[src/rtl/y_ctrl_fsm.sv]
// y_ctrl_fsm: multi-cycle control unit for the yIF/yID/yEX/yDM/yWB datapath.
// Sequences FETCH/DECODE/EXEC/MEM/WB, decodes the RV32 subset the datapath
// supports, resolves branches from the ALU zero flag, counts retired
// instructions and halts (or NOPs) on unsupported encodings.
// Every output is a flop whose next value is computed from the next state.
module y_ctrl_fsm #(
  parameter int unsigned CNT_W           = 16,
  parameter bit          HALT_ON_ILLEGAL = 1'b1
) (
  input  logic             clk,
  input  logic             reset,
  input  logic [31:0]      ins,
  input  logic             zero,
  output logic             IRWrite,
  output logic             RegWrite,
  output logic             ALUSrc,
  output logic [2:0]       op,
  output logic             MemRead,
  output logic             MemWrite,
  output logic             Mem2Reg,
  output logic             PCWrite,
  output logic [1:0]       PCSel,
  output logic [2:0]       state,
  output logic             illegal,
  output logic [CNT_W-1:0] instr_count
);

  typedef enum logic [2:0] {
    S_IDLE = 3'd0, S_FETCH = 3'd1, S_DECODE = 3'd2, S_EXEC = 3'd3,
    S_MEM = 3'd4, S_WB = 3'd5, S_HALT = 3'd6
  } state_e;

  typedef enum logic [2:0] {
    K_NOP = 3'd0, K_R = 3'd1, K_I = 3'd2, K_LD = 3'd3,
    K_ST = 3'd4, K_BR = 3'd5, K_JAL = 3'd6
  } kind_e;

  localparam logic [2:0] OP_AND = 3'b000;
  localparam logic [2:0] OP_OR  = 3'b001;
  localparam logic [2:0] OP_ADD = 3'b010;
  localparam logic [2:0] OP_SUB = 3'b110;
  localparam logic [2:0] OP_SLT = 3'b111;

  logic [6:0] opcode_s;
  logic [2:0] funct3_s;
  logic [6:0] funct7_s;
  logic       unused_ins_s;

  assign opcode_s     = ins[6:0];
  assign funct3_s     = ins[14:12];
  assign funct7_s     = ins[31:25];
  // Register and immediate fields are the datapath's business, not ours.
  assign unused_ins_s = ^{ins[24:15], ins[11:7]};

  logic       dec_legal_s;
  kind_e      dec_kind_s;
  logic [2:0] dec_op_s;
  logic       dec_src_s;
  logic       dec_bne_s;

  state_e     state_q, state_d;
  kind_e      kind_q, kind_d;
  logic [2:0] aop_q, aop_d;
  logic       asrc_q, asrc_d;
  logic       bne_q, bne_d;
  logic       taken_q, taken_d;
  logic       illegal_q, illegal_d;
  logic [CNT_W-1:0] cnt_q, cnt_d;

  logic       irwrite_q, irwrite_d;
  logic       regwrite_q, regwrite_d;
  logic       alusrc_q, alusrc_d;
  logic [2:0] op_q, op_d;
  logic       memread_q, memread_d;
  logic       memwrite_q, memwrite_d;
  logic       mem2reg_q, mem2reg_d;
  logic       pcwrite_q, pcwrite_d;
  logic [1:0] pcsel_q, pcsel_d;

  // Decode the instruction word into class, ALU op, operand select and legality.
  always_comb begin
    dec_legal_s = 1'b0;
    dec_kind_s  = K_NOP;
    dec_op_s    = OP_ADD;
    dec_src_s   = 1'b0;
    dec_bne_s   = 1'b0;
    case (opcode_s)
      7'h33: begin
        dec_kind_s = K_R;
        case (funct3_s)
          3'd0: begin
            if (funct7_s == 7'h00) begin
              dec_legal_s = 1'b1;
              dec_op_s    = OP_ADD;
            end else if (funct7_s == 7'h20) begin
              dec_legal_s = 1'b1;
              dec_op_s    = OP_SUB;
            end else begin
              dec_legal_s = 1'b0;
            end
          end
          3'd2: begin dec_legal_s = (funct7_s == 7'h00); dec_op_s = OP_SLT; end
          3'd6: begin dec_legal_s = (funct7_s == 7'h00); dec_op_s = OP_OR;  end
          3'd7: begin dec_legal_s = (funct7_s == 7'h00); dec_op_s = OP_AND; end
          default: dec_legal_s = 1'b0;
        endcase
      end
      7'h13: begin
        dec_kind_s = K_I;
        dec_src_s  = 1'b1;
        case (funct3_s)
          3'd0: begin dec_legal_s = 1'b1; dec_op_s = OP_ADD; end
          3'd2: begin dec_legal_s = 1'b1; dec_op_s = OP_SLT; end
          3'd6: begin dec_legal_s = 1'b1; dec_op_s = OP_OR;  end
          3'd7: begin dec_legal_s = 1'b1; dec_op_s = OP_AND; end
          default: dec_legal_s = 1'b0;
        endcase
      end
      7'h03: begin
        dec_kind_s  = K_LD;
        dec_src_s   = 1'b1;
        dec_legal_s = (funct3_s == 3'd2);
      end
      7'h23: begin
        dec_kind_s  = K_ST;
        dec_src_s   = 1'b1;
        dec_legal_s = (funct3_s == 3'd2);
      end
      7'h63: begin
        dec_kind_s = K_BR;
        dec_op_s   = OP_SUB;
        case (funct3_s)
          3'd0:    dec_legal_s = 1'b1;
          3'd1:    begin dec_legal_s = 1'b1; dec_bne_s = 1'b1; end
          default: dec_legal_s = 1'b0;
        endcase
      end
      // jal uses no ALU operand from the register file; keep rd2 / add.
      7'h6F: begin
        dec_kind_s  = K_JAL;
        dec_legal_s = 1'b1;
      end
      default: dec_legal_s = 1'b0;
    endcase
  end

  // Next-state sequencing plus the registered output values for that next state.
  always_comb begin
    state_d   = state_q;
    kind_d    = kind_q;
    aop_d     = aop_q;
    asrc_d    = asrc_q;
    bne_d     = bne_q;
    taken_d   = taken_q;
    illegal_d = illegal_q;
    cnt_d     = cnt_q;
    case (state_q)
      S_IDLE:  state_d = S_FETCH;
      S_FETCH: state_d = S_DECODE;
      S_DECODE: begin
        taken_d = 1'b0;
        if (dec_legal_s) begin
          kind_d  = dec_kind_s;
          aop_d   = dec_op_s;
          asrc_d  = dec_src_s;
          bne_d   = dec_bne_s;
          state_d = S_EXEC;
        end else begin
          illegal_d = 1'b1;
          kind_d    = K_NOP;
          aop_d     = OP_ADD;
          asrc_d    = 1'b0;
          bne_d     = 1'b0;
          if (HALT_ON_ILLEGAL) begin
            state_d = S_HALT;
          end else begin
            state_d = S_WB;
          end
        end
      end
      S_EXEC: begin
        // Branch outcome is frozen from zero on the edge that leaves EXEC.
        if (kind_q == K_BR) begin
          taken_d = bne_q ? !zero : zero;
        end else begin
          taken_d = 1'b0;
        end
        if ((kind_q == K_LD) || (kind_q == K_ST)) begin
          state_d = S_MEM;
        end else begin
          state_d = S_WB;
        end
      end
      S_MEM: state_d = S_WB;
      S_WB: begin
        state_d = S_FETCH;
        cnt_d   = cnt_q + {{(CNT_W-1){1'b0}}, 1'b1};
      end
      S_HALT:  state_d = S_HALT;
      default: state_d = S_IDLE;
    endcase

    irwrite_d  = 1'b0;
    regwrite_d = 1'b0;
    alusrc_d   = 1'b0;
    op_d       = OP_ADD;
    memread_d  = 1'b0;
    memwrite_d = 1'b0;
    mem2reg_d  = 1'b0;
    pcwrite_d  = 1'b0;
    pcsel_d    = 2'b00;
    case (state_d)
      S_FETCH: irwrite_d = 1'b1;
      S_EXEC: begin
        alusrc_d = asrc_d;
        op_d     = aop_d;
      end
      S_MEM: begin
        alusrc_d   = asrc_d;
        op_d       = aop_d;
        memread_d  = (kind_d == K_LD);
        memwrite_d = (kind_d == K_ST);
      end
      S_WB: begin
        alusrc_d   = asrc_d;
        op_d       = aop_d;
        pcwrite_d  = 1'b1;
        regwrite_d = (kind_d == K_R) || (kind_d == K_I) || (kind_d == K_LD);
        mem2reg_d  = (kind_d == K_LD);
        if (kind_d == K_JAL) begin
          pcsel_d = 2'b10;
        end else if ((kind_d == K_BR) && taken_d) begin
          pcsel_d = 2'b01;
        end else begin
          pcsel_d = 2'b00;
        end
      end
      default: pcsel_d = 2'b00;
    endcase
  end

  // State, decoded-instruction and output registers with synchronous reset.
  always_ff @(posedge clk) begin
    if (reset) begin
      state_q    <= S_IDLE;
      kind_q     <= K_NOP;
      aop_q      <= OP_ADD;
      asrc_q     <= 1'b0;
      bne_q      <= 1'b0;
      taken_q    <= 1'b0;
      illegal_q  <= 1'b0;
      cnt_q      <= {CNT_W{1'b0}};
      irwrite_q  <= 1'b0;
      regwrite_q <= 1'b0;
      alusrc_q   <= 1'b0;
      op_q       <= OP_ADD;
      memread_q  <= 1'b0;
      memwrite_q <= 1'b0;
      mem2reg_q  <= 1'b0;
      pcwrite_q  <= 1'b0;
      pcsel_q    <= 2'b00;
    end else begin
      state_q    <= state_d;
      kind_q     <= kind_d;
      aop_q      <= aop_d;
      asrc_q     <= asrc_d;
      bne_q      <= bne_d;
      taken_q    <= taken_d;
      illegal_q  <= illegal_d;
      cnt_q      <= cnt_d;
      irwrite_q  <= irwrite_d;
      regwrite_q <= regwrite_d;
      alusrc_q   <= alusrc_d;
      op_q       <= op_d;
      memread_q  <= memread_d;
      memwrite_q <= memwrite_d;
      mem2reg_q  <= mem2reg_d;
      pcwrite_q  <= pcwrite_d;
      pcsel_q    <= pcsel_d;
    end
  end

  assign IRWrite     = irwrite_q;
  assign RegWrite    = regwrite_q;
  assign ALUSrc      = alusrc_q;
  assign op          = op_q;
  assign MemRead     = memread_q;
  assign MemWrite    = memwrite_q;
  assign Mem2Reg     = mem2reg_q;
  assign PCWrite     = pcwrite_q;
  assign PCSel       = pcsel_q;
  assign state       = state_q;
  assign illegal     = illegal_q;
  assign instr_count = cnt_q;

endmodule

[config.mk]
export PLATFORM = asap7
export DESIGN_NAME = y_ctrl_fsm
export DESIGN_NICKNAME = d
export VERILOG_FILES = /design/src/rtl/y_ctrl_fsm.sv
export SDC_FILE = /design/constraint.sdc
export NUM_CORES = 1
export LEC_CHECK = 0
export BUFFER_PORTS_ARGS = -buffer_cell BUFx2_ASAP7_75t_R
export CAP_MARGIN = 20
export CORE_ASPECT_RATIO = 0.6
export CORE_MARGIN = 1.5
export CORE_UTILIZATION = 50
export CORNER = BC
export DETAILED_ROUTE_END_ITERATION = 8
export PLACE_DENSITY = 0.78
export SYNTH_ARGS = -nofsm -noshare
export SYNTH_HDL_FRONTEND = slang
export SYNTH_SLANG_ARGS = --single-unit
[constraint.sdc]
# times in ps, capacitances in fF
create_clock -name clk -period 300 [get_ports clk]
set_input_delay 15 -clock clk [delete_from_list [all_inputs] [get_ports clk]]
set_output_delay 15 -clock clk [all_outputs]
set_load 0.5 [all_outputs]
==> results of run 1 <==
worst min-delay path, cell delays in order:
cell and delay (ps):
BUFx2 10, BUFx2 27, AOI21x1 9
stage by stage:
stage                     area (um^2)  setup slack, ps  utilization, %  std cells
after floorplan                  29.7             63.4               -        233
after global placement           34.3             54.1            61.2        322
after detailed placement         34.3             52.8            61.2        322
after CTS                        35.1             53.6            62.6        331
after global routing             35.2             46.3            62.7        332
final                            35.2             50.7            62.7        332
kinds of logic after synthesis:
logic type | share of synthesized area (%)
AND/OR/NAND/NOR | 31.1
buffers and inverters | 7.96
flip-flops | 40.3
AO/OA/AOI/OAI | 15.2
XOR/XNOR | 5.50
metal layers:
metal | GRT usage, % | routed length (um)
M2 | 14.5 | 242
M3 | 9.07 | 200
M4 | 2.97 | 70
M5 | 2.56 | 35
M6 | 0 | 0
M7 | 0 | 0
sequential cells by signal, indices dropped and copies added (netlist names), 2 cells and up:
register	count
aop_q	3
instr_count	16
op	3
kind_q	3
PCSel	2
state	3
repair_timing:
| item | in CTS | in global routing |
|---|---|---|
| hold endpoints to repair | 3 | 1 |
| setup endpoints to repair | 0 | 0 |
| hold buffers | 1 | 1 |
synthesized netlist by cell type:
library cell,count
DFFHQNx1,41
INVx1,39
AND3x1,21
AND2x2,14
OR3x1,12
NAND2x1,11
NOR2x1,11
OR5x1,8
OAI21x1,7
OR2x2,7
AO21x1,6
XNOR2x2,6
AOI21x1,5
BUFx2,5
OA211x2,5
AND5x1,4
OR4x1,4
AND4x1,3
AO32x1,3
OA22x2,3
AOI211x1,2
NOR3x1,2
OA21x2,2
OAI22x1,2
XNOR2x1,2
XOR2x2,2
AND2x4,1
AOI22x1,1
BUFx3,1
BUFx6f,1
INVx2,1
OA31x2,1
how the worst max path moves through the flow:
stage	end	slack, ps	cells after the start
6_report	instr_count[15]	51	6
5_1_grt	instr_count[15]	46	6
4_1_cts	instr_count[15]	54	6
3_5_place_dp	instr_count[15]	53	6
3_3_place_gp	instr_count[15]	54	6
2_1_floorplan	instr_count[15]	63	7
power groups by stage:
| stage | logic [mW] | clock network, mW | registers, mW |
|---|---|---|---|
| finish | 0.143 | 0.114 | 0.243 |
| global route | 0.151 | 0.121 | 0.244 |
| CTS | 0.144 | 0.115 | 0.243 |
| detailed placement | 0.143 | 0 | 0.252 |
| global placement | 0.142 | 0 | 0.251 |
| floorplan | 0.118 | 0 | 0.247 |
area by class of cell:
cell class | count | area share (%)
well taps | 42 | 3.48
clock inverters | 1 | 0.332
repair buffers | 56 | 11.7
inverters | 40 | 5.02
clock buffers | 7 | 1.70
flip-flops and latches | 41 | 34.0
multi-input cells | 145 | 43.7
==> impl_metrics.tcl, run 1 <==
set metrics [dict create \
    status "finished clean" \
    rrSetupSlack_ps 51 \
    holdCritStartpoint "reset" \
    wl_per_cell_um 1.65 \
    p_comb_share_pct 28.6 \
    io_pins 67 \
    synth_seq_area_share_pct 40.3 \
    row_count 21 \
    synth_area_per_cell_um2 0.127 \
    grt-ovfl-total 0 \
    clkSlewWorstSetupHoldPaths_ps 28 \
    cts-htree-levels 2 \
    pwr-share-clk_pct 22.8 \
    yosys_warnings 1 \
    syn_nets 268 \
    finalCriticalPeriod_ps 249 \
    netlist_instances 233 \
    cp_slowest_stage_delay_ps 54 \
    hold_slack_ps 8.77 \
    tns_ps 0 \
    finalCritPeriodShare_pct 83.1 \
    syn_area_um2 29.7 \
    end_kind "flip-flop" \
    setup_viol 0 \
    gp_routability_congestion 0.524 \
    synth_area_leaders "DFFHQNx1, AND3x1, INVx1" \
    critPathLaunch "state[0]" \
    crit_fanout 7 \
    seqCellArea_um2 12.0 \
    crit_family "simple AND/OR/NAND/NOR gates" \
    grt_pass1_wl_um 894 \
    min_to "aop_q[0]" \
    drv_cap 0 \
    fin_skew_ps 3.58 \
    tritoncts "built" \
    worst_pin_slew_ps 75.7 \
    cpMaxStageDelayCell "DFFHQNx1" \
    slew_headroom_pct 76.3 \
    vias 2202 \
    synth_seq_cells 41 \
    reg2reg_depth 6 \
    cts_buffer_depth 2 \
    clock_latency_ps 40 \
    power_density_mw_per_mm2 14200 \
    holdPathStages 3 \
    numCtsBuffers 5 \
    grt_setup_unrepaired "false" \
    clock_sinks 41 \
    postCtsSetupBuffers 0 \
    arrival_ps 282 \
    vias_per_cell 6.63 \
    fp.dieW_um 12.9 \
    crit_top_cell "OR5x1" \
    post_cts_resized 0 \
    drive_gt1_share_pct 36.6 \
    hold_violations 0 \
    ys_types 32 \
    seqPwrFrac_pct 48.6 \
    dpl.hpwl_um 441 \
    die-area_um2 116 \
    first_pass_iters 3 \
    layout.nets 324 \
    cts_root_buffer "BUFx2" \
    io_buffers 51 \
    yosysTopAreaCell "DFFHQNx1" \
    crit_path_start_kind "flip-flop" \
    hold_path.class "in -> reg" \
    critPathKind "reg -> reg" \
    finalPower_mw 0.500 \
    crit-reg2reg-launch "state[0]" \
    grtUsageTotal_pct 5.87 \
    multiInputGateArea_um2 15.4 \
    p_int_mw 0.339 \
    wl_um 549 \
    grt_pass1_vias 2057 \
    ant_nets 0 \
    final_common_cell "BUFx2" \
    coreArea_um2 56.0 \
    grt_max_degree 16 \
    post-synth-top-area-fraction_pct 40.3 \
    layout_common_cells "BUFx2, DFFHQNx1, INVx1" \
    cp_cell_sequence "OR2x2 -> OR5x1 -> OR5x1 -> OR5x1 -> XNOR2x1 -> AND2x4" \
    power.leakage_nw 21.7 \
    start_util_pct 53.0 \
    critical_path.n_buffers_inverters 0 \
    syn_to_final_growth_pct 18.4 \
    nFillCells 324 \
    drv_slew 0 \
    switching_power_mw 0.161 \
    diodes 0 \
    die_h_um 8.97 \
    drcViolationCount 0 \
    fmax_mhz 4010 \
    r2r_end "instr_count[15]" \
    ir_drop_v 0.00554 \
    critical_path_required_ps 333 \
    switching_share_pct 32.1 \
    drt_iter0_drc 39 \
]
(Power assumes the default switching activity.)
==> inputs of run 2 (changes only) <==
Clock period 300 ps to 240 ps, I/O delays scaled along.
==> run 2 against run 1 <==
Effect of this change: register-to-register slack got worse by 40 ps; utilization up 1.3 points; global-route usage down 0.10 points; via count about the same; clock power is 37% higher; sequential power rose by 22%; sequential cell count did not move; power increased by 30%; critical path type unchanged; critical endpoint unchanged.
==> impl_metrics.tcl, run 2 (same netlist as run 1, synthesis figures left out) <==
set metrics [dict create \
    status "finished clean" \
    fin_skew_ps 3.98 \
    setup_viol 0 \
    final_util_pct 64.0 \
    drv_slew 0 \
    cts_buffer_depth 2 \
    io_pins 67 \
    die-area_um2 116 \
    worst_pin_slew_ps 72.5 \
    drt-m2-wl_um 239 \
    vias 2203 \
    power.leakage_nw 22.3 \
    crit_path_start_kind "flip-flop" \
    coreArea_um2 56.0 \
    power_density_mw_per_mm2 18200 \
    drv_cap 0 \
    drive_gt1_share_pct 37.6 \
    arrival_ps 263 \
    finalCritPeriodShare_pct 95.4 \
    gp_routability_congestion 0.520 \
    ant_nets 0 \
    syn_to_final_growth_pct 20.8 \
    postCtsSetupBuffers 0 \
    cts-htree-levels 2 \
    fp.dieW_um 12.9 \
    grt-ovfl-total 0 \
    drcViolationCount 0 \
    row_count 21 \
    wl_per_cell_um 1.61 \
    ir_drop_v 0.00827 \
    numCtsBuffers 5 \
    dr_wl_m3_um 192 \
    slew_headroom_pct 77.3 \
    tritoncts "built" \
    die_h_um 8.97 \
    clock_sinks 41 \
    layout_setup_ws_ps 11.0 \
    clkSlewWorstSetupHoldPaths_ps 31 \
    grt_setup_unrepaired "false" \
    start_util_pct 53.0 \
    hold_violations 0 \
    reg2reg_depth 6 \
    dpl.hpwl_um 440 \
    crit_fanout 5 \
    end_kind "flip-flop" \
    wl_um 543 \
    grt_pass1_vias 1905 \
    grt_pass1_wl_um 877 \
    layout.nets 329 \
    critPathKind "reg -> reg" \
    nFillCells 300 \
    place_ws_ps 11.4 \
    first_pass_iters 3 \
    io_buffers 51 \
    vias_per_cell 6.54 \
    drt_iter0_drc 69 \
    finalCriticalPeriod_ps 229 \
    final_common_cell "BUFx2" \
    holdPathStages 3 \
    grt_max_degree 15 \
    critical_path_required_ps 274 \
    grtUsageTotal_pct 5.76 \
    clock_latency_ps 40 \
    tns_ps 0 \
    diodes 0 \
    fmax_mhz 4370 \
    layout_common_cells "BUFx2, DFFHQNx1, INVx1" \
    route.m4.wl_um 82 \
    largest_register_ffs 16 \
    hold_path.class "in -> reg" \
    cts_root_buffer "BUFx2" \
]
## run 2: cell count changes in the layout (fill, tap and decap cells not counted), sizes merged
cell	delta
BUF	+4
CKINVDC	+1
## run 2: power breakdown
| part | switching, mW | internal, mW |
|---|---|---|
| combinational | 0.105 | 0.0940 |
| clock | 0.0928 | 0.0634 |
| sequential | 0.00906 | 0.287 |
| total | 0.207 | 0.445 |
## run 2: worst max-delay path: stages, from the launching register on
cell      delay (ps)
DFFHQNx1          41
OR2x2             22
OR5x1             45
OR5x1             45
OR5x1             41
XNOR2x1           12
AND2x4            15
## run 2: stage by stage
step	instances	hold slack, ps	instance area, um^2	total power, mW
after global routing	337	1.23	35.9	0.669
after CTS	337	0.423	35.9	0.653
after global placement	327	36.7	34.7	0.504
after floorplan	233	24.2	29.7	0.455
after detailed placement	327	36.5	34.7	0.505
final	337	1.28	35.9	0.652
## run 2: worst paths after layout
check	slack [ps]	endpoint	start
hold reg to reg	38	illegal	illegal
setup / recovery	11	instr_count[15]	state[0]
setup reg to reg	11	instr_count[15]	state[0]
hold / removal	1	op[2]	reset
## run 2: metal layers
metal / up-vias / part of all wire [%] / track usage, %
M2: 1106 / 44 / 15.3
M5: 0 / 5.3 / 2.09
M4: 27 / 15 / 3.21
M7: - / 0 / 0
M6: 0 / 0 / 0
M3: 158 / 35 / 8.07
M1: 912 / - / -
## run 2: repair_timing
action                     in CTS  in global routing
gates resized for setup         0                  0
setup endpoints to repair       0                  0
hold endpoints to repair        1                  0
hold buffers                    2                  0
## run 2: cell type report
cell class	instances	area [um^2]	share of cell area (%)
Multi-Input combinational cell	145	15.4	42.8
Sequential cell	41	12.0	33.3
Timing Repair Buffer	61	4.56	12.7
Inverter	40	1.76	4.92
Tap cell	42	1.22	3.41
Clock buffer	6	0.598	1.67
Clock inverter	2	0.394	1.10
==> inputs of run 3 (changes only) <==
Settings changed: ABC_AREA set to 1, PLACE_DENSITY 0.78 to 0.77.
Clock period 240 ps to 230 ps, I/O delays scaled along.
==> run 3 against run 2 <==
Effect of this change: non-clock buffer count fell by 6; clock skew is 0.99 ps lower; sequential share of layout area down 2.2 points; largest power group unchanged; critical path depth is 3 higher; critical endpoint is now instr_count[14]; die area rose by 7.0%; register-to-register slack better by 5 ps; setup slack better by 5.4 ps.
==> impl_metrics.tcl, run 3 <==
set metrics [dict create \
    pwr-share-clk_pct 26.6 \
    fp.dieW_um 13.4 \
    yosysTopAreaCell "DFFHQNx1" \
    clock_latency_ps 40 \
    vias_per_cell 5.88 \
    finalCriticalPeriod_ps 214 \
    die_h_um 9.26 \
    status "finished clean" \
    switching_share_pct 30.7 \
    synth_seq_area_share_pct 36.7 \
    post-synth-top-area-fraction_pct 36.7 \
    cts-htree-levels 2 \
    arrival_ps 255 \
    yosys_warnings 1 \
    drcViolationCount 0 \
    fin_skew_ps 2.99 \
    synth_ff_type "DFFHQNx1" \
    gp_routability_congestion 0.534 \
    multiInputGateArea_um2 17.4 \
    tritoncts "built" \
    drive_gt1_share_pct 32.7 \
    clkSlewWorstSetupHoldPaths_ps 29 \
    hold_path.class "in -> reg" \
    hold_violations 0 \
    power.leakage_nw 23.7 \
    diodes 0 \
    postCtsSetupBuffers 0 \
    ctsHoldBuffers 0 \
    p_comb_share_pct 28.3 \
    die-area_um2 124 \
    route.m4.wl_um 61 \
    p_int_mw 0.503 \
    ant_nets 0 \
    synth_area_per_cell_um2 0.121 \
    grtUsageTotal_pct 5.64 \
    wl_per_cell_um 1.53 \
    hold_slack_ps 2.30 \
    cts_root_buffer "BUFx2" \
    critPathKind "reg -> reg" \
    largest_register_ffs 16 \
    first_pass_iters 2 \
    grt-ovfl-total 0 \
    fmax_mhz 4680 \
    io_pins 67 \
    dpl.hpwl_um 474 \
    grt_max_degree 19 \
    syn_area_um2 32.6 \
    grt_pass1_wl_um 917 \
    holdCritStartpoint "reset" \
    coreArea_um2 61.6 \
    drv_slew 0 \
    setup_viol 0 \
    clock_sinks 41 \
    layout_common_cells "BUFx2, INVx1, NOR2x1" \
    grt_pass1_vias 1954 \
    ir_drop_v 0.0101 \
    end_kind "flip-flop" \
    nFillCells 349 \
    ys_types 30 \
    dr_wl_m3_um 207 \
    io_buffers 51 \
    final_common_cell "BUFx2" \
    async_reset_ff_share_pct 0 \
    netlist_instances 269 \
    start_util_pct 53.0 \
    crit_fanout 6 \
    syn_to_final_growth_pct 17.9 \
    drt_iter0_drc 68 \
    drt-m2-wl_um 267 \
    seqPwrFrac_pct 45.1 \
    row_count 22 \
    finalCritPeriodShare_pct 92.9 \
    synth_seq_cells 41 \
    drv_cap 0 \
    worst_pin_slew_ps 97.5 \
    synth.most_common_cell "INVx1" \
    synth_commonest_cells "INVx1, NOR2x1, DFFHQNx1" \
    layout.nets 361 \
    wl_um 568 \
    grt_setup_unrepaired "false" \
    power_density_mw_per_mm2 18900 \
    synth_area_leaders "DFFHQNx1, NOR2x1, INVx1" \
    slew_headroom_pct 69.5 \
    critical_path_required_ps 272 \
    crit_path_start_kind "flip-flop" \
    cts_buffer_depth 2 \
    critPathLaunch "instr_count[2]" \
    numCtsBuffers 5 \
    switching_power_mw 0.223 \
    tns_ps 0 \
    seqCellArea_um2 12.0 \
    syn_nets 304 \
    post_cts_resized 0 \
    vias 2180 \
    crit-reg2reg-launch "instr_count[2]" \
]
## run 3: cell types whose count changed after synthesis, moves of 5 or more
cell / delta
OR5x1: -8
OR3x1: -12
NOR2x1: +38
NOR2x2: +5
XNOR2x2: -5
INVx1: +15
AO21x1: +10
NAND2x1: +9
OR2x2: -7
## run 3: layer usage
metal  share of wire [%]  up-vias  global-route usage, %
M3                    36      119                   8.33
M6                     0        0                      0
M4                    11       39                   2.55
M2                    47     1083                   15.1
M7                     0        -                      0
M1                     -      937                      -
M5                   5.6        2                   1.95
## run 3: critical path, stage by stage (launching register included)
cell      delay [ps]
DFFHQNx1          52
NOR2x1            19
NAND2x1           22
NOR3x2            22
NAND3x2           20
NOR3x2            18
NAND3x2           22
NOR2x1            17
NOR2x1            12
NOR2x1             8
## run 3: cell type report
| type | count | share of cell area [%] |
|---|---|---|
| inverter | 60 | 7.24 |
| timing repair buffer | 55 | 10.6 |
| sequential | 41 | 31.1 |
| clock buffer | 7 | 2.39 |
| tap | 44 | 3.34 |
| clock inverter | 1 | 0.190 |
| multi-input combinational | 163 | 45.2 |
## run 3: final timing paths
| path | slack, ps | end | cells after the start |
|---|---|---|---|
| max | 16 | instr_count[14] | 9 |
| min reg2reg | 45 | instr_count[12] | 2 |
| min | 2 | instr_count[5] | 2 |
| max reg2reg | 16 | instr_count[14] | 9 |
## run 3: power by group through the flow
stage	Sequential, mW	Clock [mW]	Combinational (mW)
after floorplan	0.334	0	0.165
after global placement	0.339	0	0.205
after detailed placement	0.339	0	0.206
after CTS	0.328	0.195	0.207
after global routing	0.329	0.202	0.215
final	0.328	0.193	0.206
## run 3: cells by family after synthesis
kind of cell / share of synthesized area (%)
buffers and inverters: 10.1
DFF: 36.7
xor gates and xnor gates: 0.492
and+or+nand+nor: 37.6
AOI/OAI and AO/OA: 15.2
## run 3: stage by stage
step	power [mW]	util, %	worst slack (ps)	instances	instance area, um^2
finish	0.726	62.4	16.3	371	38.4
global route	0.747	62.4	7.48	371	38.4
CTS	0.730	62.4	18.7	371	38.4
detailed placement	0.545	60.8	13.2	363	37.5
global placement	0.544	60.8	16.0	363	37.5
floorplan	0.499	-	23.0	269	32.6
